**config.mk**
```make
export PLATFORM = asap7
export DESIGN_NAME = lininterp_core
export DESIGN_NICKNAME = d
export VERILOG_FILES = /design/src/rtl/lininterp_core.sv
export SDC_FILE = /design/constraint.sdc
export NUM_CORES = 1
export LEC_CHECK = 0
export BUFFER_PORTS_ARGS = -buffer_cell BUFx4_ASAP7_75t_R
export CAP_MARGIN = 20
export CORE_UTILIZATION = 63
export CORNER = BC
export CTS_CLUSTER_DIAMETER = 10
export DETAILED_ROUTE_END_ITERATION = 16
export MAX_ROUTING_LAYER = M5
export PLACE_DENSITY = 0.84
export REMOVE_ABC_BUFFERS = 1
export SYNTH_ARGS = -nofsm -noshare
export SYNTH_HDL_FRONTEND = slang
export SYNTH_SLANG_ARGS = --single-unit
export TNS_END_PERCENT = 20
```
**constraint.sdc**
```tcl
# times in ps, capacitances in fF
create_clock -name i_clk -period 789 [get_ports i_clk]
set_input_delay 236.7 -clock i_clk [delete_from_list [all_inputs] [get_ports i_clk]]
set_output_delay 236.7 -clock i_clk [all_outputs]
set_load 2 [all_outputs]
```
**src/rtl/lininterp_core.sv**
```systemverilog
// Streaming linear interpolator: steps a fractional phase between the two most
// recent input samples and emits a + (b-a)*frac at full precision (scaled by 2^MW).
module lininterp_core #(
  parameter int IW = 16,
  parameter int PW = 24,
  parameter int MW = 8
) (
  input  logic                        i_clk,
  input  logic                        i_reset,
  input  logic [PW-1:0]               i_step,
  input  logic                        i_valid,
  output logic                        o_ready,
  input  logic signed [IW-1:0]        i_sample,
  output logic                        o_valid,
  input  logic                        i_ready,
  output logic signed [IW+MW-1:0]     o_data
);

  typedef enum logic [1:0] {S_EMPTY, S_ONE, S_WAIT, S_RUN} state_t;

  state_t                     state, state_next;
  logic [PW-1:0]              r_phase;
  logic signed [IW-1:0]       r_last, r_next;
  logic                       ce, accept, issue, carry;
  logic [PW-1:0]              phase_sum;

  logic                       v1, v2;
  logic signed [IW:0]         diff1;
  logic signed [IW-1:0]       base1, base2;
  logic [MW-1:0]              frac1;
  logic signed [IW+MW-1:0]    prod, prod2;

  assign ce      = !o_valid || i_ready;
  assign o_ready = (state != S_RUN);
  assign accept  = i_valid && o_ready;
  assign issue   = (state == S_RUN) && ce;
  assign {carry, phase_sum} = {1'b0, r_phase} + {1'b0, i_step};

  // The final sum always fits in IW+MW bits, so the product only needs to be
  // kept modulo 2^(IW+MW); the dropped high bit would be discarded anyway.
  assign prod = (IW+MW)'(diff1) * (IW+MW)'($signed({1'b0, frac1}));

  always_comb begin
    state_next = state;
    case (state)
      S_EMPTY:      if (accept) state_next = S_ONE;
      S_ONE,
      S_WAIT:       if (accept) state_next = S_RUN;
      S_RUN:        if (issue && carry) state_next = S_WAIT;
      default:      state_next = S_EMPTY;
    endcase
  end

  always_ff @(posedge i_clk) begin
    if (i_reset) state <= S_EMPTY;
    else         state <= state_next;
  end

  // The phase is never cleared on wrap so the residue carries into the next interval.
  always_ff @(posedge i_clk) begin
    if (i_reset) begin
      r_phase <= '0;
      r_last  <= '0;
      r_next  <= '0;
    end else begin
      if (accept) begin
        r_next <= i_sample;
        if (state != S_EMPTY) r_last <= r_next;
      end
      if (issue) r_phase <= phase_sum;
    end
  end

  always_ff @(posedge i_clk) begin
    if (i_reset) begin
      v1      <= 1'b0;
      v2      <= 1'b0;
      diff1   <= '0;
      base1   <= '0;
      base2   <= '0;
      frac1   <= '0;
      prod2   <= '0;
      o_valid <= 1'b0;
      o_data  <= '0;
    end else if (ce) begin
      v1 <= issue;
      if (issue) begin
        diff1 <= {r_next[IW-1], r_next} - {r_last[IW-1], r_last};
        base1 <= r_last;
        frac1 <= r_phase[PW-1 -: MW];
      end
      v2      <= v1;
      prod2   <= prod;
      base2   <= base1;
      o_valid <= v2;
      o_data  <= {base2, {MW{1'b0}}} + prod2;
    end
  end

endmodule

```
==> results of run 1 <==
report_power, final:
part	total, mW	switching (mW)	leakage (nW)	internal [mW]
sequential	0.402	0.0433	27.1	0.359
clock	0.341	0.136	5.97	0.205
combinational	0.256	0.116	112	0.140
layer usage:
metal  GRT usage [%]  vias to the layer above  share of wire (%)
M2              23.6                     6788                 38
M5              2.17                        0                1.8
M1                 -                     4736                  -
M6                 -                        0                  0
M3              21.4                      526                 52
M4              2.08                       45                8.3
M7                 -                        -                  0
worst paths after layout:
| path | start | endpoint | slack, ps | cells past startpoint |
|---|---|---|---|---|
| worst max-delay path | i_step[0] | r_phase[22] | 185 | 22 |
| worst max register to register | frac1[0] | prod2[23] | 189 | 18 |
| worst min-delay path | v2 | o_valid | 38 | 1 |
| worst min register to register | v2 | o_valid | 38 | 1 |
cells in the mapped netlist (3+ instances only):
cell type / count
AND2x2: 31
AND3x1: 28
AND4x1: 8
AO21x1: 58
AO221x1: 3
AOI211x1: 3
AOI21x1: 16
BUFx2: 94
DFFHQNx1: 166
FAx1: 117
INVx1: 277
MAJx2: 58
NAND2x1: 122
NOR2x1: 136
OA211x2: 143
OA21x2: 27
OAI21x1: 19
OR2x2: 65
OR3x1: 35
OR4x1: 17
XNOR2x2: 89
XOR2x2: 34
sequential cells by signal, indices dropped and copies added, names as in the netlist, 2 cells and up:
register	flops
diff1	17
r_next	16
base1	16
frac1	8
base2	16
r_phase	24
prod2	24
state	2
o_data	24
r_last	16
kinds of logic (layout without fill, tap and decap cells):
group,after synthesis,in the layout
and+or+nand+nor,448,448
AOI/OAI and AO/OA,280,280
adders and majority gates,175,175
buffers and inverters,374,385
xor gates and xnor gates,127,127
DFF,166,166
metrics by stage:
step / cells / hold slack, ps
after floorplan: 1474 / 36.4
after global placement: 1677 / 37.7
after detailed placement: 1677 / 38.3
after CTS: 1709 / 38.6
after global routing: 1709 / 41.0
final: 1709 / 38.2
final cells by class:
cell class	count	area, um^2
multi-input combinational	1030	123
fill	1517	98.1
sequential	166	48.4
inverter	278	12.2
timing repair buffer	75	7.57
clock buffer	23	5.42
tap	128	3.73
clock inverter	9	0.860
==> flow_metrics.py, run 1 <==
metrics = {
    "clock_tree": {
        "htreeDepth": 4,
        "cts_resized": 0,
        "post-cts-setup-buffers": 0,
        "clkTransAtPathRegs_ps": 13,
        "insertion_delay_ps": 65,
        "cts-root-buf": "BUFx4",
        "cts_buffers": 17,
        "tritoncts": "done",
        "cts_sinks": 166,
        "cts_buffer_depth": 2,
        "cts_hold_buf": 0,
    },
    "global_route": {
        "grt_max_degree": 89,
        "grt_pass1_wl_um": 5200,
        "grt_pass1_vias": 11600,
        "grt_overflow": 0,
        "grt.total_usage_pct": 13.2,
    },
    "synthesis": {
        "syn-instance-count": 1570,
        "ys_types": 39,
        "synth_comb_area_leader": "simple AND/OR/NAND/NOR gates",
        "synth_compound_area_share_pct": 16.5,
        "synthAdderAreaFrac_pct": 16.5,
        "avgSynthCellArea_um2": 0.122,
        "syn_area_um2": 191,
        "async_flop_share_pct": 0,
        "synthSimpleGateAreaFrac_pct": 20.9,
        "synth_xor_area_share_pct": 10.7,
        "ys_ff_latch": 166,
        "synth_ff_type": "DFFHQNx1",
        "synth_area_leaders": "DFFHQNx1 (25%), FAx1 (13%), OA211x2 (8.7%)",
        "ys_seq_area_share_pct": 25.4,
        "yosys.area.top_type": "DFFHQNx1",
        "synth_warnings": 1,
        "synth_top_area_share_pct": 25.4,
    },
    "cells_and_area": {
        "final_area_um2": 201,
        "final_cell_mix": "INVx1 (276), DFFHQNx1 (166), OA211x2 (143)",
        "area_delta_synth_final_pct": 5.54,
        "final_common_cell": "INVx1",
        "drive_gt1_share_pct": 35.5,
        "final_util_pct": 67.3,
        "final_nets": 1729,
        "num_antenna_cells": 0,
    },
    "critical_path": {
        "critPathArrivalTime_ps": 655,
        "critPathTopFamily": "adder cells",
        "cp_slowest_cell": "OR4x1",
        "max_stage_delay_ps": 33,
        "required_ps": 840,
        "crit_top_cell": "MAJx2",
        "cp-end-kind": "flip-flop",
        "worst-path-max-fanout": 3,
        "crit_chain": "BUFx4 > NAND2x1 > MAJx2 > MAJx2 > MAJx2 > AO21x1 > OAI21x1 > MAJx2 > MAJx2 > FAx1 > INVx1 > FAx1 > INVx1 > FAx1 > MAJx2 > MAJx2 > OA21x2 > NOR3x1 > OAI21x1 > AOI211x1 > OR4x1 > NAND2x1",
        "crit_buf_inv": 3,
        "setup.worst_path.start_class": "input pin",
        "crit_type": "input pin to flip-flop",
    },
    "detailed_routing": {
        "via_per_inst": 7.08,
        "postRouteAntennaNets": 0,
        "drtIter0Drc": 269,
        "drt_pass1_iterations": 4,
        "wl_m3_um": 1580,
        "dr_wl_m4_um": 253,
        "drt-m2-wl_um": 1160,
        "wl_um": 3050,
        "drc_errors": 0,
        "routedWlPerCell_um": 1.79,
        "vias": 12100,
    },
    "power": {
        "powerDensity_nw_per_um2": 4960,
        "max-vdd-ir-drop_mv": 1.73,
        "p_total_mw": 1.00,
        "p_leak_nw": 145,
    },
    "sta": {
        "rsz0062_at_grt": "false",
        "max_freq_mhz": 1660,
        "drv_slew": 0,
        "fin_tns_setup_ps": 0,
        "tightest_slew_ps": 223,
        "setup_viol": 0,
        "fin_crit_ps": 604,
        "min_period_over_period_pct": 76.6,
        "slew_headroom_pct": 30.4,
        "hold_viol": 0,
        "finClkSkew_ps": 4.74,
        "layout_setup_ws_ps": 185,
    },
    "run_status": {
        "outcome": "completed",
    },
    "die": {
        "rows": 64,
        "dieArea_um2": 377,
        "initial_core_util_pct": 63.7,
        "die_w_um": 19.4,
        "die_h_um": 19.4,
        "design.core.area_um2": 300,
        "io_pins": 70,
    },
    "place": {
        "placed_area_um2": 195,
        "io_buffers": 69,
        "pre_cts_ws_ps": 119,
        "dp_hpwl_um": 2280,
        "place.gp.congestion": 0.591,
    },
    "hold_path": {
        "hold_path.class": "flip-flop to flip-flop",
    },
    "run": {
        "cap_viol_max_count": 0,
    },
}
Power figures use the tool's default switching activity.
==> run 2: changes to the inputs <==
--- a/config.mk
+++ b/config.mk
@@ -7,12 +7,12 @@
 export LEC_CHECK = 0
 export BUFFER_PORTS_ARGS = -buffer_cell BUFx4_ASAP7_75t_R
 export CAP_MARGIN = 20
-export CORE_UTILIZATION = 63
+export CORE_UTILIZATION = 57
 export CORNER = BC
 export CTS_CLUSTER_DIAMETER = 10
 export DETAILED_ROUTE_END_ITERATION = 16
 export MAX_ROUTING_LAYER = M5
-export PLACE_DENSITY = 0.84
+export PLACE_DENSITY = 0.8
 export REMOVE_ABC_BUFFERS = 1
 export SYNTH_ARGS = -nofsm -noshare
 export SYNTH_HDL_FRONTEND = slang
==> constraint.sdc (replaced) <==
# times in ps, capacitances in fF
create_clock -name i_clk -period 540 [get_ports i_clk]
set_input_delay 162 -clock i_clk [delete_from_list [all_inputs] [get_ports i_clk]]
set_output_delay 162 -clock i_clk [all_outputs]
set_load 2 [all_outputs]
==> flow_metrics.py, run 2 (synthesized netlist as in run 1, its figures left out) <==
metrics = {
    "detailed_routing": {
        "wl_m3_um": 1580,
        "dr_wl_m4_um": 225,
        "drt_pass1_iterations": 5,
        "drtIter0Drc": 286,
        "postRouteAntennaNets": 0,
        "drc_errors": 0,
        "drt-m2-wl_um": 1200,
        "vias": 12200,
        "via_per_inst": 6.92,
        "wl_um": 3070,
        "routedWlPerCell_um": 1.75,
    },
    "clock_tree": {
        "htreeDepth": 4,
        "cts_buffer_depth": 2,
        "cts-root-buf": "BUFx4",
        "insertion_delay_ps": 65,
        "tritoncts": "done",
        "cts_sinks": 166,
        "cts_hold_buf": 0,
        "cts_buffers": 17,
        "clkTransAtPathRegs_ps": 14,
    },
    "die": {
        "die_h_um": 20.3,
        "die_w_um": 20.3,
        "rows": 67,
        "dieArea_um2": 412,
        "design.core.area_um2": 330,
        "initial_core_util_pct": 57.8,
        "io_pins": 70,
    },
    "critical_path": {
        "cp-end-kind": "flip-flop",
        "critPathTopFamily": "simple AND/OR/NAND/NOR gates",
        "crit_type": "flip-flop to flip-flop",
        "crit_top_cell": "FAx1",
        "worstSetupEndpoint": "prod2[23]",
        "r2r_start": "diff1[10]",
        "cp.depth": 17,
        "ff2ff_setup_slack_ps": 19,
        "r2r_cells": 17,
        "critPathArrivalTime_ps": 576,
        "setup.worst_path.start_class": "flip-flop",
        "max_stage_delay_ps": 68,
        "worst-path-max-fanout": 10,
        "crit_chain": "NOR2x1 > FAx1 > INVx1 > FAx1 > INVx1 > FAx1 > INVx1 > FAx1 > XOR2x1 > AND4x1 > AND4x1 > OR5x1 > NAND3x1 > OR4x1 > NAND2x1 > AND3x1 > OA31x2",
        "cp_slowest_cell": "DFFHQNx1",
        "required_ps": 595,
        "reg2reg_to": "prod2[23]",
        "crit_buf_inv": 3,
        "crit_start": "diff1[10]",
    },
    "sta": {
        "max_freq_mhz": 1920,
        "rsz0062_at_grt": "false",
        "tightest_slew_ps": 273,
        "setup_viol": 0,
        "min_period_over_period_pct": 96.5,
        "drv_slew": 0,
        "slew_headroom_pct": 14.6,
        "finClkSkew_ps": 4.65,
        "fin_crit_ps": 521,
        "timing.hold.ws_ps": 34.2,
        "layout_setup_ws_ps": 18.9,
        "hold_viol": 0,
    },
    "cells_and_area": {
        "num_antenna_cells": 0,
        "final_nets": 1773,
        "area_delta_synth_final_pct": 8.16,
        "fill_cells": 1722,
        "final_common_cell": "INVx1",
        "drive_gt1_share_pct": 37.5,
        "final_cell_mix": "INVx1 (276), DFFHQNx1 (163), OA211x2 (143)",
        "reg.largest.list": "o_data x24, prod2 x24, r_phase x24",
        "fin_cells": 1759,
    },
    "place": {
        "io_buffers": 69,
        "place.gp.congestion": 0.602,
        "dp_hpwl_um": 2360,
        "post-place-cells": 1723,
        "pre_cts_ws_ps": -41.5,
    },
    "global_route": {
        "grt.total_usage_pct": 12.4,
        "grt_max_degree": 68,
        "grt_pass1_vias": 11600,
        "grt_overflow": 0,
        "grt_pass1_wl_um": 5270,
    },
    "run_status": {
        "outcome": "completed",
    },
    "power": {
        "p_leak_nw": 151,
        "powerDensity_nw_per_um2": 6980,
        "max-vdd-ir-drop_mv": 3.16,
        "p_total_mw": 1.44,
    },
    "run": {
        "cap_viol_max_count": 0,
    },
    "hold_path": {
        "hold_path.class": "flip-flop to flip-flop",
        "min_delay_path_depth": 1,
    },
}
run 2: changes by cell type in the layout (fill, tap and decap cells not counted), moves of 3 or more:
| cell | before | now |
|---|---|---|
| CKINVDCx5p33 | 0 | 5 |
| BUFx3 | 6 | 42 |
| DFFHQNx1 | 166 | 163 |
| DFFHQNx2 | 0 | 3 |
| BUFx6f | 0 | 8 |
run 2: power by group:
group / switching, mW / internal [mW] / total (mW)
registers: 0.0410 / 0.524 / 0.565
clock network: 0.217 / 0.245 / 0.463
logic: 0.196 / 0.217 / 0.413
run 2: cell type report:
class	count	area [um^2]	share of cell area, %
multi-input combinational	1030	123	59.7
clock buffer	19	4.24	2.05
sequential	166	48.4	23.5
inverter	278	12.2	5.90
clock inverter	13	2.51	1.21
tap	134	3.91	1.89
timing repair buffer	119	11.9	5.76
run 2: repair_timing:
| action | 4_1_cts | 5_1_grt |
|---|---|---|
| resized for setup | 0 | 3 |
| hold endpoints to repair | 0 | 0 |
| setup buffers | 0 | 4 |
| endpoints found under the setup margin | 0 | 1 |
run 2: metrics by stage:
| step | TNS [ps] | utilization (%) | instance area (um^2) |
|---|---|---|---|
| floorplan | -1552 | - | 184 |
| global placement | -194 | 60.4 | 199 |
| detailed placement | -221 | 60.4 | 199 |
| CTS | 0 | 62.4 | 206 |
| global route | 0 | 62.5 | 206 |
| finish | 0 | 62.5 | 206 |
run 2: metal layers:
metal / up-vias / global-route usage (%) / part of all wire [%]
M1: 4825 / - / -
M2: 6798 / 22.6 / 39
M3: 497 / 19.7 / 51
M4: 52 / 1.60 / 7.3
M5: 0 / 2.32 / 2.2
M6: 0 / - / 0
M7: - / - / 0
run 2: worst reg2reg max path, stage by stage, from the launching register on:
cell and delay [ps]:
DFFHQNx1 68, NOR2x1 25, FAx1 34, INVx1 15, FAx1 31, INVx1 13, FAx1 39, INVx1 17
FAx1 68, XOR2x1 31, AND4x1 26, AND4x1 28, OR5x1 21, NAND3x1 12, OR4x1 31, NAND2x1 15
AND3x1 20, OA31x2 20
run 2: worst min path at each step:
stage | startpoint | to | slack [ps]
after floorplan | v2 | o_valid | 36
after global placement | v2 | o_valid | 38
after detailed placement | v2 | o_valid | 38
after CTS | v2 | o_valid | 35
after global routing | v2 | o_valid | 36
final | v2 | o_valid | 34
